This design was run with a modified .lib file in place of the original IHP SG13G2 PDK's. Gate delays, capacitances and power were changed (see the excerpt below), so these are not the results of the original IHP SG13G2. The PDK's .lef, .gds and wire RC files are unchanged.

$ cat src/rtl/hedios_reg_write_arbiter.sv
// hedios_reg_write_arbiter
// Serializes writes from the HEDIOS side and the user side onto one register
// bank. Round-robin arbitration with a bounded burst length means a busy
// owner cannot starve the other side. Every accepted beat reaches the bank
// one cycle later as a registered one-hot strobe plus data.
module hedios_reg_write_arbiter #(
  parameter int DEPTH     = 8,
  parameter int NREGS     = 4,
  parameter int ADDR_W    = 2,
  parameter int MAX_BURST = 4
) (
  input  logic              clk,
  input  logic              rst,
  input  logic              h_valid,
  output logic              h_ready,
  input  logic [ADDR_W-1:0] h_addr,
  input  logic [DEPTH-1:0]  h_data,
  input  logic              u_valid,
  output logic              u_ready,
  input  logic [ADDR_W-1:0] u_addr,
  input  logic [DEPTH-1:0]  u_data,
  output logic [NREGS-1:0]  wr_en,
  output logic [DEPTH-1:0]  wr_data,
  output logic [7:0]        conflict_cnt,
  output logic              addr_err
);

  typedef enum logic [1:0] {
    IDLE  = 2'd0,
    OWN_H = 2'd1,
    OWN_U = 2'd2
  } state_t;

  // rr_last encoding: which side was granted most recently
  localparam logic SIDE_H = 1'b0;
  localparam logic SIDE_U = 1'b1;

  localparam logic [3:0]      MAX_BURST_C = 4'(MAX_BURST);
  localparam logic [ADDR_W:0] NREGS_C     = (ADDR_W + 1)'(NREGS);

  state_t            state_q;
  logic              rr_last_q;
  logic [3:0]        beat_cnt_q;
  logic [NREGS-1:0]  wr_en_q;
  logic [DEPTH-1:0]  wr_data_q;
  logic [7:0]        conflict_cnt_q;
  logic              addr_err_q;

  logic              grant_h;
  logic              grant_u;
  logic              beat;
  logic              burst_open;
  logic              same_owner;
  logic              addr_ok;
  logic [ADDR_W-1:0] sel_addr;
  logic [DEPTH-1:0]  sel_data;
  logic [3:0]        beat_cnt_d;
  logic [NREGS-1:0]  wr_en_d;

  assign burst_open = (beat_cnt_q < MAX_BURST_C);

  // Grant decision: the owner keeps the bank while it has a short enough
  // run or nobody else is waiting; otherwise the side that did not win last
  // time gets it. Reset forces both readys low so no beat completes.
  always_comb begin
    grant_h = 1'b0;
    grant_u = 1'b0;
    if (!rst) begin
      if (state_q == OWN_H && h_valid) begin
        if (!u_valid || burst_open) grant_h = 1'b1;
        else                        grant_u = 1'b1;
      end else if (state_q == OWN_U && u_valid) begin
        if (!h_valid || burst_open) grant_u = 1'b1;
        else                        grant_h = 1'b1;
      end else if (h_valid && u_valid) begin
        if (rr_last_q == SIDE_U) grant_h = 1'b1;
        else                     grant_u = 1'b1;
      end else begin
        grant_h = h_valid;
        grant_u = u_valid;
      end
    end
  end

  // Mux the winning beat and work out what the bank and counters should see
  always_comb begin
    beat       = grant_h | grant_u;
    sel_addr   = grant_h ? h_addr : u_addr;
    sel_data   = grant_h ? h_data : u_data;
    addr_ok    = ({1'b0, sel_addr} < NREGS_C);
    same_owner = (grant_h && state_q == OWN_H) || (grant_u && state_q == OWN_U);
    if (!same_owner)               beat_cnt_d = 4'd1;
    else if (beat_cnt_q != 4'hF)   beat_cnt_d = beat_cnt_q + 4'd1;
    else                           beat_cnt_d = beat_cnt_q;
    wr_en_d = NREGS'(1) << sel_addr;
  end

  // Arbitration FSM plus registered bank strobe, data and status counters
  always_ff @(posedge clk) begin
    if (rst) begin
      state_q        <= IDLE;
      rr_last_q      <= SIDE_U;
      beat_cnt_q     <= 4'd0;
      wr_en_q        <= '0;
      wr_data_q      <= '0;
      conflict_cnt_q <= 8'd0;
      addr_err_q     <= 1'b0;
    end else begin
      if (h_valid && u_valid && conflict_cnt_q != 8'hFF)
        conflict_cnt_q <= conflict_cnt_q + 8'd1;

      wr_en_q <= '0;
      if (beat) begin
        state_q    <= grant_h ? OWN_H : OWN_U;
        rr_last_q  <= grant_h ? SIDE_H : SIDE_U;
        beat_cnt_q <= beat_cnt_d;
        if (addr_ok) begin
          wr_en_q   <= wr_en_d;
          wr_data_q <= sel_data;
        end else begin
          addr_err_q <= 1'b1;
        end
      end else begin
        state_q <= IDLE;
      end
    end
  end

  assign h_ready      = grant_h;
  assign u_ready      = grant_u;
  assign wr_en        = wr_en_q;
  assign wr_data      = wr_data_q;
  assign conflict_cnt = conflict_cnt_q;
  assign addr_err     = addr_err_q;

endmodule

$ cat config.mk
export PLATFORM = ihp-sg13g2
export DESIGN_NAME = hedios_reg_write_arbiter
export DESIGN_NICKNAME = d
export VERILOG_FILES = /design/src/rtl/hedios_reg_write_arbiter.sv
export SDC_FILE = /design/constraint.sdc
export NUM_CORES = 1
export LEC_CHECK = 0
export BUFFER_PORTS_ARGS = -buffer_cell sg13g2_buf_1
export CAP_MARGIN = 20
export CORE_UTILIZATION = 48
export CTS_CLUSTER_DIAMETER = 40
export DETAILED_ROUTE_END_ITERATION = 16
export LIB_FILES = /design/modified/sg13g2_stdcell_typ_1p20V_25C.lib
export PLACE_DENSITY = 0.77
export REMOVE_ABC_BUFFERS = 1
export SETUP_SLACK_MARGIN = 0.5
export SYNTH_ARGS = -nofsm -noshare
export SYNTH_HDL_FRONTEND = slang
export SYNTH_SLANG_ARGS = --single-unit
$ cat constraint.sdc
create_clock -name clk -period 1.58 [get_ports clk]
set_clock_uncertainty 0.1 [all_clocks]
set_input_delay 0.316 -clock clk [delete_from_list [all_inputs] [get_ports clk]]
set_output_delay 0.316 -clock clk [all_outputs]
set_load 0.02 [all_outputs]
$ cat ihp-sg13g2_excerpts/config.mk
# Excerpt of ihp-sg13g2/config.mk
# A value set with ?= is a default, which the design's own settings replace.
export DONT_USE_CELLS += \
sg13g2_lgcp_1 \
sg13g2_sighold \
sg13g2_slgcp_1 \
sg13g2_dfrbp_2
export CORE_MARGIN ?= 17.5
export PLACE_DENSITY ?= 0.65
export MIN_ROUTING_LAYER    ?= Metal2
export MAX_ROUTING_LAYER    ?= Metal5
$ cat ihp-sg13g2_excerpts/tech.lef
# Excerpt of ihp-sg13g2/lef/sg13g2_tech.lef
LAYER Metal2
  TYPE ROUTING ;
  DIRECTION VERTICAL ;
  PITCH 0.48 ;
  WIDTH 0.20 ;
END Metal2
LAYER Metal3
  TYPE ROUTING ;
  DIRECTION HORIZONTAL ;
  PITCH 0.42 ;
  WIDTH 0.20 ;
END Metal3
LAYER Metal4
  TYPE ROUTING ;
  DIRECTION VERTICAL ;
  PITCH 0.48 ;
  WIDTH 0.20 ;
END Metal4
LAYER Metal5
  TYPE ROUTING ;
  DIRECTION HORIZONTAL ;
  PITCH 0.42 ;
  WIDTH 0.20 ;
END Metal5
# Excerpt of ihp-sg13g2/lef/sg13g2_stdcell.lef
SITE CoreSite
  CLASS CORE ;
  SIZE 0.48 BY 3.78 ;
END CoreSite
$ cat ihp-sg13g2_excerpts/setRC.tcl
# Excerpt of ihp-sg13g2/setRC.tcl
# Resistance in kohm and capacitance in pF, per um of wire. Final timing uses extracted values instead.
set_layer_rc -layer Metal2 -resistance 2.53519E-03 -capacitance 1.69121E-04
set_layer_rc -layer Metal3 -resistance 1.54329E-03 -capacitance 1.82832E-04
set_layer_rc -layer Metal4 -resistance 6.31424E-04 -capacitance 1.66454E-04
set_layer_rc -layer Metal5 -resistance 6.84051E-04 -capacitance 8.57431E-05
set_wire_rc -signal -resistance 2.07259E-03 -capacitance 1.73072E-04
set_wire_rc -clock -resistance 2.48603E-03 -capacitance 1.44812E-04
$ cat ihp-sg13g2_excerpts/modified/cells.lib
/* modified .lib (not the original values) */
/* An excerpt, not the whole library; the values are the modified ones that the flow read. Cells:
   for some kinds of gate, the type with the most instances after synthesis of the first run. Some
   cells of the worst setup path after layout of the first run are included. Delay tables are given
   for some arcs of that path, cut to the rows and columns near its slews and loads. Where several
   tables fit an arc's edges, the slowest sets its delay; tables that set no delay on this path are
   left out. Further tables are examples, with their first few index points only. Other cells,
   attributes and tables are omitted. */
/* /design/modified/sg13g2_stdcell_typ_1p20V_25C.lib (modified) */
library (sg13g2_stdcell_typ_1p20V_25C) {
  delay_model : table_lookup;
  capacitive_load_unit (1,pf);
  leakage_power_unit : "1pW";
  time_unit : "1ns";
  voltage_unit : "1V";
  input_threshold_pct_fall : 50;
  input_threshold_pct_rise : 50;
  nom_voltage : 1.2;
  output_threshold_pct_fall : 50;
  output_threshold_pct_rise : 50;
  slew_lower_threshold_pct_fall : 20;
  slew_lower_threshold_pct_rise : 20;
  slew_upper_threshold_pct_fall : 80;
  slew_upper_threshold_pct_rise : 80;
  power_lut_template (POWER_7x7ds1) {
    variable_1 : input_transition_time;
    variable_2 : total_output_net_capacitance;
  }
  lu_table_template (TIMING_DELAY_7x7ds1) {
    variable_1 : input_net_transition;
    variable_2 : total_output_net_capacitance;
  }
  power_lut_template (passive_POWER_7x1ds1) {
    variable_1 : input_transition_time;
  }
  cell (sg13g2_a21oi_1) {
    area : 9.072;
    cell_leakage_power : 57.2385;
    pin (Y) {
      direction : "output";
      function : "!((A1*A2)+B1)";
      timing () {
        related_pin : "A1";
        timing_sense : negative_unate;
        timing_type : combinational;
        cell_rise (TIMING_DELAY_7x7ds1) {
          index_1 ("0.0186, 0.0966, 0.174");
          index_2 ("0.001, 0.0234, 0.039");
          values ( \
            "0.0464411, 0.176916, 0.266049", \
            "0.0719213, 0.20905, 0.298603", \
            "0.0858692, 0.236067, 0.326759" \
          );
        }
      }
    }
    pin (A1) {
      direction : "input";
      capacitance : 0.00349615;
    }
    pin (A2) {
      direction : "input";
      capacitance : 0.00353741;
    }
    pin (B1) {
      direction : "input";
      capacitance : 0.00333882;
    }
  }
  cell (sg13g2_a21oi_2) {
    area : 14.5152;
    pin (Y) {
      direction : "output";
      function : "!((A1*A2)+B1)";
      timing () {
        related_pin : "B1";
        timing_sense : negative_unate;
        timing_type : combinational;
        when : "(A1 * !A2)";
        cell_fall (TIMING_DELAY_7x7ds1) {
          index_1 ("0.0186, 0.0966");
          index_2 ("0.001, 0.0468");
          values ( \
            "0.0198402, 0.0731707", \
            "0.0390678, 0.118788" \
          );
        }
      }
    }
    pin (A1) {
      direction : "input";
      capacitance : 0.00674313;
    }
    pin (A2) {
      direction : "input";
      capacitance : 0.00705312;
    }
    pin (B1) {
      direction : "input";
      capacitance : 0.00654253;
    }
  }
  cell (sg13g2_and2_1) {
    area : 9.072;
    cell_leakage_power : 90.8226;
    pin (X) {
      direction : "output";
      function : "(A*B)";
      timing () {
        related_pin : "A";
        timing_sense : positive_unate;
        timing_type : combinational;
        cell_rise (TIMING_DELAY_7x7ds1) {
          index_1 ("0.0186, 0.0966");
          index_2 ("0.001, 0.0234, 0.039");
          values ( \
            "0.10475, 0.21343, 0.28248", \
            "0.15561, 0.265827, 0.334758" \
          );
        }
      }
    }
    pin (A) {
      direction : "input";
      capacitance : 0.0021866;
    }
    pin (B) {
      direction : "input";
      capacitance : 0.00218106;
    }
  }
  cell (sg13g2_buf_1) {
    area : 7.2576;
    cell_leakage_power : 80.5314;
    pin (X) {
      direction : "output";
      function : "A";
    }
    pin (A) {
      direction : "input";
      capacitance : 0.00235393;
    }
  }
  cell (sg13g2_buf_2) {
    area : 9.072;
    pin (X) {
      direction : "output";
      function : "A";
      timing () {
        related_pin : "A";
        timing_sense : positive_unate;
        timing_type : combinational;
        cell_rise (TIMING_DELAY_7x7ds1) {
          index_1 ("0.0186, 0.0966");
          index_2 ("0.001, 0.0468");
          values ( \
            "0.0650392, 0.146394", \
            "0.10847, 0.191079" \
          );
        }
      }
    }
    pin (A) {
      direction : "input";
      capacitance : 0.00272403;
    }
  }
  cell (sg13g2_dfrbpq_1) {
    area : 48.9888;
    cell_leakage_power : 520.726;
    pin (Q) {
      direction : "output";
      function : "IQ";
    }
    pin (CLK) {
      direction : "input";
      capacitance : 0.00238192;
      internal_power () {
        rise_power (passive_POWER_7x1ds1) {
          index_1 ("0.0186, 0.0966");
          values ( \
            "0.00850604, 0.00820859" \
          );
        }
      }
    }
    pin (D) {
      direction : "input";
      capacitance : 0.00122087;
    }
    pin (RESET_B) {
      direction : "input";
      capacitance : 0.00437453;
    }
    ff (IQ,IQN) {
      clear : "RESET_B'";
      clocked_on : "CLK";
      next_state : "D";
    }
  }
  cell (sg13g2_dfrbpq_2) {
    area : 50.8032;
    pin (Q) {
      direction : "output";
      function : "IQ";
      timing () {
        related_pin : "CLK";
        timing_sense : non_unate;
        timing_type : rising_edge;
        cell_rise (TIMING_DELAY_7x7ds1) {
          index_1 ("0.0186, 0.0966");
          index_2 ("0.001, 0.0468");
          values ( \
            "0.16078, 0.229675", \
            "0.196827, 0.265714" \
          );
        }
      }
    }
    pin (CLK) {
      direction : "input";
      capacitance : 0.00238999;
    }
    pin (D) {
      direction : "input";
      capacitance : 0.00122402;
    }
    pin (RESET_B) {
      direction : "input";
      capacitance : 0.00441242;
    }
    ff (IQ,IQN) {
      clear : "RESET_B'";
      clocked_on : "CLK";
      next_state : "D";
    }
  }
  cell (sg13g2_inv_1) {
    area : 5.4432;
    cell_leakage_power : 38.432;
    pin (Y) {
      direction : "output";
      function : "!(A)";
      timing () {
        related_pin : "A";
        timing_sense : negative_unate;
        timing_type : combinational;
        cell_rise (TIMING_DELAY_7x7ds1) {
          index_1 ("0.0186, 0.0966");
          index_2 ("0.001, 0.0234, 0.039");
          values ( \
            "0.0232381, 0.0959335, 0.144795", \
            "0.0450117, 0.143938, 0.194746" \
          );
        }
      }
    }
    pin (A) {
      direction : "input";
      capacitance : 0.00283878;
    }
  }
  cell (sg13g2_mux2_1) {
    area : 18.144;
    cell_leakage_power : 273.436;
    pin (X) {
      direction : "output";
      function : "(!S*A0)+(S*A1)";
      timing () {
        related_pin : "A1";
        timing_sense : positive_unate;
        timing_type : combinational;
        cell_fall (TIMING_DELAY_7x7ds1) {
          index_1 ("0.0186, 0.0966");
          index_2 ("0.001, 0.0234");
          values ( \
            "0.161009, 0.285135", \
            "0.2136, 0.339365" \
          );
        }
      }
    }
    pin (A0) {
      direction : "input";
      capacitance : 0.00278055;
    }
    pin (A1) {
      direction : "input";
      capacitance : 0.00288461;
    }
    pin (S) {
      direction : "input";
      capacitance : 0.00505031;
    }
  }
  cell (sg13g2_nand2_1) {
    area : 7.2576;
    cell_leakage_power : 70.6837;
    pin (Y) {
      direction : "output";
      function : "!(A*B)";
      timing () {
        related_pin : "A";
        timing_sense : negative_unate;
        timing_type : combinational;
        cell_rise (TIMING_DELAY_7x7ds1) {
          index_1 ("0.0186, 0.0966, 0.174");
          index_2 ("0.001, 0.0234");
          values ( \
            "0.0279431, 0.106838", \
            "0.0537579, 0.159301", \
            "0.0666405, 0.200869" \
          );
        }
      }
    }
    pin (A) {
      direction : "input";
      capacitance : 0.0031168;
    }
    pin (B) {
      direction : "input";
      capacitance : 0.00321637;
    }
  }
  cell (sg13g2_nor2_1) {
    area : 7.2576;
    cell_leakage_power : 43.9495;
    pin (Y) {
      direction : "output";
      function : "!(A+B)";
      internal_power () {
        related_pin : "B";
        rise_power (POWER_7x7ds1) {
          index_1 ("0.0186, 0.0966, 0.174");
          index_2 ("0.001, 0.0234");
          values ( \
            "0.00128822, 0.00152917", \
            "0.00124011, 0.00138309", \
            "0.00132898, 0.00137033" \
          );
        }
      }
    }
    pin (A) {
      direction : "input";
      capacitance : 0.00261498;
    }
    pin (B) {
      direction : "input";
      capacitance : 0.00251039;
    }
  }
  cell (sg13g2_nor2b_2) {
    area : 12.7008;
    pin (Y) {
      direction : "output";
      function : "!(A+!B_N)";
      timing () {
        related_pin : "B_N";
        timing_sense : positive_unate;
        timing_type : combinational;
        cell_rise (TIMING_DELAY_7x7ds1) {
          index_1 ("0.0186, 0.0966");
          index_2 ("0.001, 0.0468, 0.078");
          values ( \
            "0.122549, 0.333812, 0.473897", \
            "0.181871, 0.393318, 0.533848" \
          );
        }
      }
    }
    pin (A) {
      direction : "input";
      capacitance : 0.00487762;
    }
    pin (B_N) {
      direction : "input";
      capacitance : 0.0023052;
    }
  }
  cell (sg13g2_o21ai_1) {
    area : 9.072;
    cell_leakage_power : 65.8528;
    pin (Y) {
      direction : "output";
      function : "!((A1+A2)*B1)";
      timing () {
        related_pin : "A1";
        timing_sense : negative_unate;
        timing_type : combinational;
        cell_rise (TIMING_DELAY_7x7ds1) {
          index_1 ("0.0186, 0.0966, 0.174");
          index_2 ("0.001, 0.0234, 0.039");
          values ( \
            "0.114299, 0.382402, 0.565983", \
            "0.163046, 0.437815, 0.621879", \
            "0.194742, 0.485238, 0.669976" \
          );
        }
      }
      internal_power () {
        related_pin : "B1";
        rise_power (POWER_7x7ds1) {
          index_1 ("0.0186, 0.0966, 0.174");
          index_2 ("0.001, 0.0234");
          values ( \
            "0.000932116, 0.00121478", \
            "0.000847703, 0.00108487", \
            "0.000929313, 0.00100525" \
          );
        }
      }
    }
    pin (A1) {
      direction : "input";
      capacitance : 0.00364127;
    }
    pin (A2) {
      direction : "input";
      capacitance : 0.00360785;
    }
    pin (B1) {
      direction : "input";
      capacitance : 0.0034664;
    }
  }
  cell (sg13g2_or2_1) {
    area : 9.072;
    cell_leakage_power : 88.4691;
    pin (X) {
      direction : "output";
      function : "(A+B)";
      timing () {
        related_pin : "A";
        timing_sense : positive_unate;
        timing_type : combinational;
        cell_rise (TIMING_DELAY_7x7ds1) {
          index_1 ("0.0186, 0.0966, 0.174");
          index_2 ("0.001, 0.0234");
          values ( \
            "0.064258, 0.139469", \
            "0.106625, 0.182432", \
            "0.133947, 0.210745" \
          );
        }
      }
    }
    pin (A) {
      direction : "input";
      capacitance : 0.0025675;
    }
    pin (B) {
      direction : "input";
      capacitance : 0.002389;
    }
  }
  cell (sg13g2_tiehi) {
    area : 7.2576;
    cell_leakage_power : 42.3883;
    pin (L_HI) {
      direction : "output";
      function : "1";
    }
  }
  cell (sg13g2_xnor2_1) {
    area : 14.5152;
    cell_leakage_power : 181.133;
    pin (Y) {
      direction : "output";
      function : "!(A^B)";
      timing () {
        related_pin : "A";
        timing_sense : non_unate;
        timing_type : combinational;
        cell_rise (TIMING_DELAY_7x7ds1) {
          index_1 ("0.0186, 0.0966");
          index_2 ("0.001, 0.0234");
          values ( \
            "0.0875777, 0.300128", \
            "0.13192, 0.351919" \
          );
        }
      }
    }
    pin (A) {
      direction : "input";
      capacitance : 0.00584666;
    }
    pin (B) {
      direction : "input";
      capacitance : 0.00529184;
    }
  }
}
(results with the modified .lib)
-- Cells and area after synthesis of the first run, for the excerpt's cell types
- cells by type (cell type ; count ; area (um^2)):
    dfrbpq_1 ; 27 ; 1322.7
    nor2_1 ; 26 ; 188.7
    o21ai_1 ; 20 ; 181.4
    nand2_1 ; 12 ; 87.1
    a21oi_1 ; 11 ; 99.8
    inv_1 ; 11 ; 59.9
    mux2_1 ; 9 ; 163.3
    buf_1 ; 6 ; 43.5
    and2_1 ; 5 ; 45.4
    xnor2_1 ; 3 ; 43.5
    buf_2 ; 3 ; 27.2
    or2_1 ; 3 ; 27.2
    tiehi ; 1 ; 7.3
    types not in the excerpt (16) ; 58 ; 636.8
    all cells ; 195 ; 2933.8

-- Slew, load and delay along the final worst setup path of the first run
Extracted parasitics: loads include the wires, and delays are computed at the effective capacitance, not at the whole load.
- path type: reg2out
- launch clock arrival: 0.2311 ns
- arcs (cell type ; timing arc ; transitions ; wire delay to the input (ns) ; input slew (ns) ; fanout ; load (pF) ; cell delay (ns) ; output arrival (ns)):
    dfrbpq_2 ; CLK->Q ; rise->rise ; 0.0000 ; 0.0558 ; 6 ; 0.0258 ; 0.2150 ; 0.4460
    nor2b_2 ; B_N->Y ; rise->rise ; 0.0007 ; 0.0614 ; 1 ; 0.0091 ; 0.1926 ; 0.6393
    a21oi_2 ; B1->Y ; rise->fall ; 0.0001 ; 0.0918 ; 3 ; 0.0129 ; 0.0581 ; 0.6975
    mux2_1 ; A1->X ; fall->fall ; 0.0001 ; 0.0609 ; 2 ; 0.0108 ; 0.2443 ; 0.9419
    a21oi_1 ; A1->Y ; fall->rise ; 0.0002 ; 0.0941 ; 1 ; 0.0045 ; 0.0923 ; 1.0344
    buf_2 ; A->X ; rise->rise ; 0.0000 ; 0.0709 ; 1 ; 0.0221 ; 0.1318 ; 1.1662
- data arrival time: 1.1665 ns
- data required time: 1.1640 ns
- slack: -0.0025 ns

(results with the modified .lib)
==> summary.md, run 1 <==
| Metric | Value |
|---|---|
| Outcome | finished with violations |
| Violations in the final reports | setup timing |
| Post-route worst setup slack | -0.00253 ns |
| Flops & latches, synth | 27 |
| Static Leak | 95.0 nW |
| Sum of routed wire length over all layers | between 7000 and 8000 um |
| Minimum period implied by the final worst setup slack | around 1.6 ns |
| Clock latency on the worst-skew pair | approximately 0.23 ns |
| Dpl hpwl | roughly 5000 um |
| Global-route wire length before repair | ~11000 um |
| Layout overhead on the synthesized area | 50.6% |
| Clock slew at the register clock pins of the worst setup and hold paths | 0.06 ns |
| Summed instance area of the synthesized netlist | 2930 um^2 |
| Count of hold buffers inserted by post-cts repair | 0 |
| Core Box Area | between 5000 and 6000 um^2 |
| Final weighted congestion in routability-driven placement | 0.526 |
| Count of unresolved DRC violations after routing | 0 |
| Final setup vio count | 2 |
| # rows | 20 |
| Inserted Diodes | 0 |
| Crit path largest cell delay | 0.24 ns |
| Average vias per placed instance | 5.77 |
| Post-Route Hold Slack | 0.195 ns |
| Number of DRC markers in iteration 0 | approximately 180 |
| Deepest level of the CTS H-tree | 2 |
| Normalized max-slew margin | 88.4% |
| Number of instances in the synthesized netlist | 195 |
| Internal power | 0.000863 W |
| Sort of element at the end of the critical path | output pin |
| Peak ir drop on the vdd network | 3.16 mV |
| RSZ-0062 raised after global routing | yes |
| Setup TNS | -0.00399 ns |
| Routed wire length on Metal3 | 3140 um |
| Antenna violations before repair | 0 |
| Cells taking the most area after synthesis | sg13g2_dfrbpq_1, sg13g2_nor3_1, sg13g2_nor2_1 |
| Relative contribution of the clock network to total power | 17.4% |
| Critical path fanouts, max | 6 |
| Fraction of power spent switching nets | 24.6% |
| Number of cell instances on the worst register-to-register path | 11 |
| Number of input and output port buffers inserted | 45 |
| Yosys Warn Count | 1 |
| Count of TritonRoute iterations in the first routing pass | 4 |
| Type of the tightest min-delay check | in2reg |
| DRT antenna net count | 0 |
| Most instantiated library cell after synthesis | sg13g2_dfrbpq_1 |
| CP startpoint kind | register |
| Total grt overflow | 0 |
| Taps Inserted | 0 |
| Area occupied by registers | 1340 um^2 |
| Arrival time worst endpoint | ~1.2 ns |
| Crit path buf inv count | 1 |
| Overall via count from detail_route | 1927 |
| Period utilisation layout | 100% |
| Sequence of cells on the critical path | nor2b_2, a21oi_2, mux2_1, a21oi_1, buf_2 |
| Top cells by count, synth | sg13g2_dfrbpq_1, sg13g2_nor2_1, sg13g2_nor3_1, sg13g2_o21ai_1, sg13g2_nand2_1 |
| Highest Signal Layer | Metal4 |
| Via count of the first global-routing pass | ~1800 |
| Area of the multi-input gates | about 1600 um^2 |
| Width of the die | 113 um |
| Sequential Power Share | roughly 66% |
| Part of the power in combinational logic | 16.7% |
| Worst slack, placed | 0.00649 ns |
| GRT Total Usage | around 7.9% |
| Pins over their fanout limit | 0 |
| Share of cells above drive strength 1 | 23.4% |
| Switching power | 0.000281 W |
| Wire per inst | 23.9 um |
| Clk buf depth | 2 |
| Post-Synthesis Mean Instance Area | 15.0 um^2 |
| Initial Utilization | ~50% |
| Die extent in y | between 100 and 150 um |
| Number of library cell types mapped by synthesis | 29 |
| Pwr dens | approximately 260 nW/um^2 |
| Cell family with most CP delay | multiplexers |
| Critical Path RT | 1.16 ns |
| Root buffer selected by CTS | sg13g2_buf_4 |
| Largest net degree at the start of global routing | 9 |
| Share of the synthesized area in the top cell type | a little under half |
| Count of fill cells added during filler insertion | 243 |
| Number of CTS-inserted buffers | 5 |
| Routed length on Metal2 | 4100 um |
| Count of cells along the worst hold path | 2 |
| Cell count along the critical path | 5 |
| Length of routed Metal4 wiring | between 700 and 800 um |
| Most used DFF post-synth | sg13g2_dfrbpq_1 |
| Cell type of the slowest stage on the worst timing path | sg13g2_mux2_1 |
| Worst slew pin tran | 0.292 ns |
| Max-cap violation count | 0 |
| F_max | around 630 MHz |
| Type of the worst setup path | reg2out |
| Top-Level Pins | 47 |
| TritonCTS clock tree | built |
| Full die area | 12800 um^2 |
| Number of hold violations in the final report | 0 |
| Biggest area consumer among synthesized cells | sg13g2_dfrbpq_1 |
| Clock Sink Count | 27 |
| # nets final | ~360 |
| Sequential fraction of the synthesis area | 45.1% |
| Final number of max-transition violations | 0 |
## cell usage in the layout (no fill, tap or decap), drive strengths merged
cell | Yosys | final
and4 | 1 | 1
inv | 11 | 11
dfrbpq | 27 | 27
and3 | 1 | 1
a221oi | 3 | 3
buf | 10 | 123
nand2 | 13 | 13
a22oi | 1 | 1
nand3b | 4 | 4
o21ai | 20 | 20
and2 | 5 | 5
nor3 | 24 | 24
a21oi | 11 | 11
mux2 | 9 | 9
tiehi | 1 | 27
xnor2 | 3 | 3
tielo | 1 | 1
nor2 | 26 | 26
nor4 | 7 | 7
or2 | 3 | 3
nand3 | 4 | 4
a21o | 2 | 2
nor2b | 4 | 4
nand2b | 1 | 1
nand4 | 3 | 3
## per-layer routing
metal   vias up  global-route usage (%)
Metal5        -                       0
Metal4        0                   0.719
Metal3      107                    10.9
Metal1      953                       -
Metal2      867                    21.5
## sequential cells by signal (all words and copies together) (netlist names)
register and cells:
conflict_cnt 8, rr_last_q 1, wr_en 4, beat_cnt_q 4
wr_data 8, state_q 2
## power by group through the flow
stage | Clock (W) | Sequential, W | Combinational (W)
2_1_floorplan | 0 | 0.000772 | 0.0000707
3_3_place_gp | 0 | 0.000760 | 0.000148
3_5_place_dp | 0 | 0.000761 | 0.000151
4_1_cts | 0.000201 | 0.000752 | 0.000163
5_1_grt | 0.000227 | 0.000756 | 0.000213
6_report | 0.000199 | 0.000754 | 0.000191
## layout make-up
type / instances / area share, %
multi-input cells: 145 / 36.1
inverters: 11 / 1.36
tie cells: 28 / 4.60
clock buffers: 6 / 1.81
flip-flops and latches: 27 / 30.4
repair buffers: 117 / 25.8
## worst paths after layout
path	startpoint	to	slack (ns)
setup / recovery	state_q[0]$_SDFF_PP0_	u_ready	-0.003
hold / removal	h_data[7]	wr_data[7]$_SDFFE_PP0P_	0.20
setup reg to reg	beat_cnt_q[2]$_SDFFE_PP0P_	wr_data[7]$_SDFFE_PP0P_	0.02
hold reg to reg	beat_cnt_q[1]$_SDFFE_PP0P_	beat_cnt_q[3]$_SDFFE_PP0P_	0.29
## through the flow
stage / cell area, um^2 / utilization, % / cells / total power (W)
after global routing: 4420 / 75.2 / 334 / 0.00120
after CTS: 4020 / 68.3 / 321 / 0.00112
final: 4420 / 75.2 / 334 / 0.00114
after global placement: 3560 / 60.6 / 284 / 0.000908
after detailed placement: 3560 / 60.6 / 284 / 0.000912
after floorplan: 3010 / - / 211 / 0.000843
## logic make-up (layout without fill, tap and decap cells)
logic type	Yosys count	after routing	share of synthesized area (%)
compound gates	37	37	12.3
xor+xnor	3	3	1.48
buf+inv	21	134	6.00
flops	27	27	45.1
mux	9	9	5.57
other cells	2	28	0.495
simple gates	96	96	29.1
## repair_timing
item / CTS / global route
pin swaps: 23 / 29
resized for setup: 39 / 44
endpoints found under the setup margin: 30 / 34
setup buffers: 31 / 13
gates cloned: 0 / 0
Power figures use the tool's default switching activity.
==> run 2, diff against run 1 <==
==> constraint.sdc (replaced) <==
create_clock -name clk -period 1.58 [get_ports clk]
set_clock_uncertainty 0.1 [all_clocks]
set_input_delay 0.158 -clock clk [delete_from_list [all_inputs] [get_ports clk]]
set_output_delay 0.158 -clock clk [all_outputs]
set_load 0.02 [all_outputs]
(results with the modified .lib)
==> run 2 against run 1 <==
Critical path depth is 1 higher. Die area stayed put. Worst hold slack worse by 0.16 ns. Final cell count is 6.3% lower. The flow now finishes without violations. Final area is 6.7% lower. Largest cell class unchanged. Via count is 8.5% lower. Combinational power hardly changed. Global-route usage is 0.52 points lower.
==> summary.md, run 2 (same netlist as run 1, synthesis figures left out) <==
| Metric | Value |
|---|---|
| Deepest level of the CTS H-tree | 2 |
| Post-placement cell area | 3510 um^2 |
| Wire per inst | 22.6 um |
| GRT Total Usage | 7.39% |
| Taps Inserted | 0 |
| Initial Utilization | 49.9% |
| Count of TritonRoute iterations in the first routing pass | 4 |
| Arrival time worst endpoint | 1.28 ns |
| Static Leak | 99.9 nW |
| Final number of max-transition violations | 0 |
| Global-route wire length before repair | approximately 11000 um |
| Largest net degree at the start of global routing | 9 |
| Average vias per placed instance | 5.63 |
| Max-cap violation count | 0 |
| Overall via count from detail_route | between 1500 and 2000 |
| Layout overhead on the synthesized area | 40.5% |
| # nets final | 338 |
| F_max | around 650 MHz |
| Root buffer selected by CTS | sg13g2_buf_4 |
| TritonCTS clock tree | built |
| Cell family with most CP delay | multiplexers |
| Clk buf depth | 2 |
| Number of CTS-inserted buffers | 5 |
| Die extent in y | 113 um |
| Pins over their fanout limit | 0 |
| RSZ-0062 raised after global routing | yes |
| Total grt overflow | 0 |
| Sum of routed wire length over all layers | 7070 um |
| Clock slew at the register clock pins of the worst setup and hold paths | 0.06 ns |
| Critical path fanouts, max | 6 |
| Core Box Area | about 5900 um^2 |
| Most common cell after layout, fill and taps aside | sg13g2_buf_1 |
| Clock Sink Count | 27 |
| Number of input and output port buffers inserted | 45 |
| Number of hold violations in the final report | 0 |
| Minimum period implied by the final worst setup slack | around 1.5 ns |
| Via count of the first global-routing pass | 1747 |
| Number of DRC markers in iteration 0 | about 130 |
| # rows | 20 |
| Pwr dens | 278 nW/um^2 |
| Peak ir drop on the vdd network | 2.99 mV |
| Sort of element at the end of the critical path | output pin |
| Normalized max-slew margin | 89.0% |
| Antenna violations before repair | 0 |
| Critical Path RT | about 1.3 ns |
| Full die area | 12800 um^2 |
| Top-Level Pins | 47 |
| Inserted Diodes | 0 |
| Sequence of cells on the critical path | nor2b_2, a21oi_2, mux2_2, buf_8, a21oi_2, buf_8 |
| Final weighted congestion in routability-driven placement | between 0.5 and 0.6 |
| Count of unresolved DRC violations after routing | 0 |
| Cell type of the slowest stage on the worst timing path | sg13g2_mux2_2 |
| Post-route cell area | approximately 4100 um^2 |
| Dpl hpwl | 4800 um |
| Share of cells above drive strength 1 | 19.5% |
| Worst slew pin tran | 0.275 ns |
| CP startpoint kind | register |
| Outcome | complete, no violations |
| DRT antenna net count | 0 |
| Type of the worst setup path | reg2out |
| Width of the die | about 110 um |
| Commonest cells after routing, fill and taps aside | sg13g2_buf_1, sg13g2_tiehi, sg13g2_nor2_1 |
| Total chip power | 0.00115 W |
| Period utilisation layout | a little over nine tenths |
| Clock latency on the worst-skew pair | 0.23 ns |
| Number of placed instances with taps included | 278 |
| Type of the tightest min-delay check | in2reg |
| Crit path buf inv count | 2 |
| Post-Layout Cell Count | about 310 |
| Count of fill cells added during filler insertion | a little under 300 |
| Crit path largest cell delay | 0.28 ns |
| Final setup vio count | 0 |
run 2: changes by cell type in the layout (fill, tap and decap cells not counted), moves of 2 or more:
| cell | previous run | this run |
|---|---|---|
| sg13g2_buf_8 | 11 | 8 |
| sg13g2_nor2_1 | 20 | 23 |
| sg13g2_buf_2 | 19 | 9 |
| sg13g2_buf_4 | 5 | 7 |
| sg13g2_nor2_2 | 6 | 3 |
| sg13g2_nor3_1 | 11 | 13 |
| sg13g2_buf_16 | 2 | 0 |
| sg13g2_nor3_2 | 13 | 11 |
| sg13g2_buf_1 | 86 | 78 |
run 2: power by group:
group / internal (W) / total, W / switching, W
combinational: 0.0000598 / 0.000193 / 0.000133
sequential: 0.000738 / 0.000752 / 0.0000135
clock: 0.0000656 / 0.000202 / 0.000136
total: 0.000864 / 0.00115 / 0.000282
run 2: what timing repair did:
action | 4_1_cts | 5_1_grt
hold buffers | 0 | 0
setup buffers | 22 | 7
gates resized for setup | 32 | 26
pin swaps | 24 | 17
endpoints found under the setup margin | 29 | 30
run 2: area by class of cell:
cell class / count / area [um^2] / share of cell area, %
timing repair buffer: 96 / 858 / 20.8
sequential: 27 / 1340 / 32.6
multi-input combinational: 145 / 1580 / 38.3
inverter: 11 / 59.9 / 1.45
clock buffer: 6 / 79.8 / 1.94
tie: 28 / 203 / 4.93
run 2: metal layers:
metal / wire [um] / vias to the layer above / part of all wire [%] / GRT usage [%]
Metal5: 0 / - / 0 / 0
Metal4: 374 / 0 / 5.3 / 0
Metal1: - / 907 / - / -
Metal2: 3870 / 793 / 55 / 20.2
Metal3: 2830 / 63 / 40 / 10.6
run 2: through the flow:
| step | util [%] | hold slack (ns) | setup slack [ns] | setup TNS, ns |
|---|---|---|---|---|
| after detailed placement | 59.8 | 0.211 | 0.0121 | 0 |
| after CTS | 66.3 | 0.0243 | 0.0593 | 0 |
| after global routing | 70.1 | 0.0133 | -0.0624 | -0.220 |
| after floorplan | - | 0.109 | 0.0946 | 0 |
| after global placement | 59.8 | 0.212 | 0.126 | 0 |
| final | 70.1 | 0.0344 | 0.0430 | 0 |
run 2: path summary, 6_finish.rpt:
path,to,depth (start not counted),slack (ns),from
max,u_ready,6,0.04,state_q[0]$_SDFF_PP0_
min,wr_data[7]$_SDFFE_PP0P_,2,0.03,h_data[7]
max reg2reg,wr_en[3]$_SDFF_PP0_,5,0.05,beat_cnt_q[3]$_SDFFE_PP0P_
min reg2reg,beat_cnt_q[3]$_SDFFE_PP0P_,2,0.28,beat_cnt_q[1]$_SDFFE_PP0P_
==> run 3, diff against run 2 <==
--- a/config.mk
+++ b/config.mk
@@ -11,7 +11,7 @@
 export CTS_CLUSTER_DIAMETER = 40
 export DETAILED_ROUTE_END_ITERATION = 16
 export LIB_FILES = /design/modified/sg13g2_stdcell_typ_1p20V_25C.lib
-export PLACE_DENSITY = 0.77
+export PLACE_DENSITY = 0.74
 export REMOVE_ABC_BUFFERS = 1
 export SETUP_SLACK_MARGIN = 0.5
 export SYNTH_ARGS = -nofsm -noshare
==> constraint.sdc (replaced) <==
create_clock -name clk -period 1.8 [get_ports clk]
set_clock_uncertainty 0.1 [all_clocks]
set_input_delay 0.18 -clock clk [delete_from_list [all_inputs] [get_ports clk]]
set_output_delay 0.18 -clock clk [all_outputs]
set_load 0.02 [all_outputs]
(results with the modified .lib)
==> run 3 against run 2 <==
Global-route usage decreased by 0.30 points. Total power decreased by 14%. Largest cell class unchanged. Die area unchanged. Worst hold slack improved by 0.010 ns. Clock power decreased by 15%. Sequential power decreased by 12%. Final area decreased by 3.6%.
==> summary.md, run 3 (same netlist as run 1, synthesis figures left out) <==
| Metric | Value |
|---|---|
| Arrival time worst endpoint | 1.25 ns |
| Pins over their fanout limit | 0 |
| # rows | 20 |
| Post-Route Hold Slack | about 0.045 ns |
| Die extent in y | 113 um |
| F_max | approximately 650 MHz |
| Min-delay src | h_data[7] |
| Average vias per placed instance | between 5 and 6 |
| Clock slew at the register clock pins of the worst setup and hold paths | 0.06 ns |
| Core Box Area | ~6000 um^2 |
| Clock latency on the worst-skew pair | ~0.23 ns |
| RSZ-0062 raised after global routing | yes |
| # nets final | about 330 |
| Number of CTS-inserted buffers | 5 |
| Total grt overflow | 0 |
| Post-route worst setup slack | 0.268 ns |
| Startpoint of the most critical register-to-register path | state_q[0]$_SDFF_PP0_ |
| Number of DRC markers in iteration 0 | 133 |
| Final number of max-transition violations | 0 |
| Wire per inst | 21.8 um |
| Clock Sink Count | 27 |
| Taps Inserted | 0 |
| Final weighted congestion in routability-driven placement | 0.525 |
| Type of the tightest min-delay check | in2reg |
| Pwr dens | 248 nW/um^2 |
| Static Leak | 101 nW |
| Count of TritonRoute iterations in the first routing pass | 4 |
| Most common cell after layout, fill and taps aside | sg13g2_buf_1 |
| TritonCTS clock tree | built |
| CP startpoint kind | register |
| Via count of the first global-routing pass | roughly 1700 |
| Register-to-register setup slack | about 0.30 ns |
| Overall via count from detail_route | roughly 1700 |
| Count of unresolved DRC violations after routing | 0 |
| Normalized max-slew margin | 88.9% |
| Deepest level of the CTS H-tree | 2 |
| Commonest cells after routing, fill and taps aside | sg13g2_buf_1, sg13g2_tiehi, sg13g2_nor2_1 |
| Max-cap violation count | 0 |
| Worst reg2reg endpoint | wr_data[4]$_SDFFE_PP0P_ |
| Share of cells above drive strength 1 | between 10% and 20% |
| Number of cell instances on the worst register-to-register path | 7 |
| Final setup vio count | 0 |
| Outcome | complete, no violations |
| Number of hold violations in the final report | 0 |
| Sum of routed wire length over all layers | 6740 um |
| Width of the die | 113 um |
| Worst slack, placed | 0.239 ns |
| Dpl hpwl | between 4000 and 5000 um |
| Largest net degree at the start of global routing | 9 |
| Top-Level Pins | 47 |
| Critical path fanouts, max | 6 |
| Sort of element at the end of the critical path | output pin |
| Worst slew pin tran | ~0.28 ns |
| Worst Hold Endpoint | wr_data[7]$_SDFFE_PP0P_ |
| Global-route wire length before repair | 10200 um |
| Full die area | 12800 um^2 |
| Setup TNS | 0 ns |
| Clk buf depth | 2 |
| Number of input and output port buffers inserted | 45 |
| Root buffer selected by CTS | sg13g2_buf_4 |
| Count of fill cells added during filler insertion | slightly above 300 |
| Layout overhead on the synthesized area | 35.5% |
| Initial Utilization | about 50% |
| GRT Total Usage | 7.09% |
| Antenna violations before repair | 0 |
| DRT antenna net count | 0 |
| Type of the worst setup path | reg2out |
| Period utilisation layout | 85.1% |
| Count of cells along the worst hold path | 2 |
| Peak ir drop on the vdd network | 2.01 mV |
| Count of hold buffers inserted by post-cts repair | 0 |
| Minimum period implied by the final worst setup slack | approximately 1.5 ns |
| Critical Path RT | around 1.5 ns |
| Inserted Diodes | 0 |
## run 3: changes by cell type in the layout (fill, tap and decap cells not counted), moves of 3 or more
| cell | previous run | this run |
|---|---|---|
| sg13g2_buf_2 | 9 | 12 |
| sg13g2_buf_8 | 8 | 5 |
| sg13g2_nor3_2 | 11 | 7 |
| sg13g2_nor3_1 | 13 | 17 |
## run 3: metal layers
| layer | wire length [um] | global-route usage, % |
|---|---|---|
| Metal3 | 2820 | 10.7 |
| Metal5 | 0 | 0 |
| Metal4 | 278 | 0 |
| Metal2 | 3640 | 18.7 |
## run 3: critical path: stages, from the launching register on
cell and delay, ns:
sg13g2_dfrbpq_2 0.21, sg13g2_nor2b_2 0.18, sg13g2_a21oi_2 0.06, sg13g2_mux2_2 0.28
sg13g2_buf_8 0.12, sg13g2_a21oi_2 0.06, sg13g2_buf_2 0.12
## run 3: final cells by class
class | instances | area, um^2 | area share [%]
Clock buffer | 6 | 79.8 | 2.01
Sequential cell | 27 | 1340 | 33.7
Tie cell | 28 | 203 | 5.11
Timing Repair Buffer | 92 | 771 | 19.4
Inverter | 11 | 59.9 | 1.51
Multi-Input combinational cell | 145 | 1520 | 38.2
## run 3: through the flow
stage / util, % / std cells / instance area, um^2 / power [W]
final: 67.6 / 309 / 3980 / 0.000985
after detailed placement: 58.9 / 273 / 3460 / 0.000796
after global routing: 67.6 / 309 / 3980 / 0.00103
after global placement: 58.9 / 273 / 3460 / 0.000793
after CTS: 65.6 / 303 / 3860 / 0.000984
after floorplan: - / 211 / 3010 / 0.000740
## run 3: timing repair
item / in CTS / in global routing
setup buffers: 24 / 6
resized for setup: 36 / 10
pin swaps: 15 / 12
endpoints found under the setup margin: 26 / 27
cloned: 0 / 0
## run 3: worst max-delay path by stage
stage | from | to | slack, ns | depth (start not counted)
floorplan | conflict_cnt[1]$_SDFFE_PP0P_ | conflict_cnt[6]$_SDFFE_PP0P_ | 0.31 | 5
global placement | beat_cnt_q[2]$_SDFFE_PP0P_ | wr_data[1]$_SDFFE_PP0P_ | 0.25 | 5
detailed placement | beat_cnt_q[2]$_SDFFE_PP0P_ | wr_data[1]$_SDFFE_PP0P_ | 0.24 | 5
CTS | state_q[0]$_SDFF_PP0_ | u_ready | 0.26 | 6
global route | rr_last_q$_SDFFE_PP1P_ | u_ready | 0.20 | 6
finish | state_q[0]$_SDFF_PP0_ | u_ready | 0.27 | 6
## run 3: where the power goes
group,internal [W],switching (W),total [W]
registers,0.000648,0.0000128,0.000661
clock network,0.0000575,0.000115,0.000172
logic,0.0000464,0.000106,0.000152
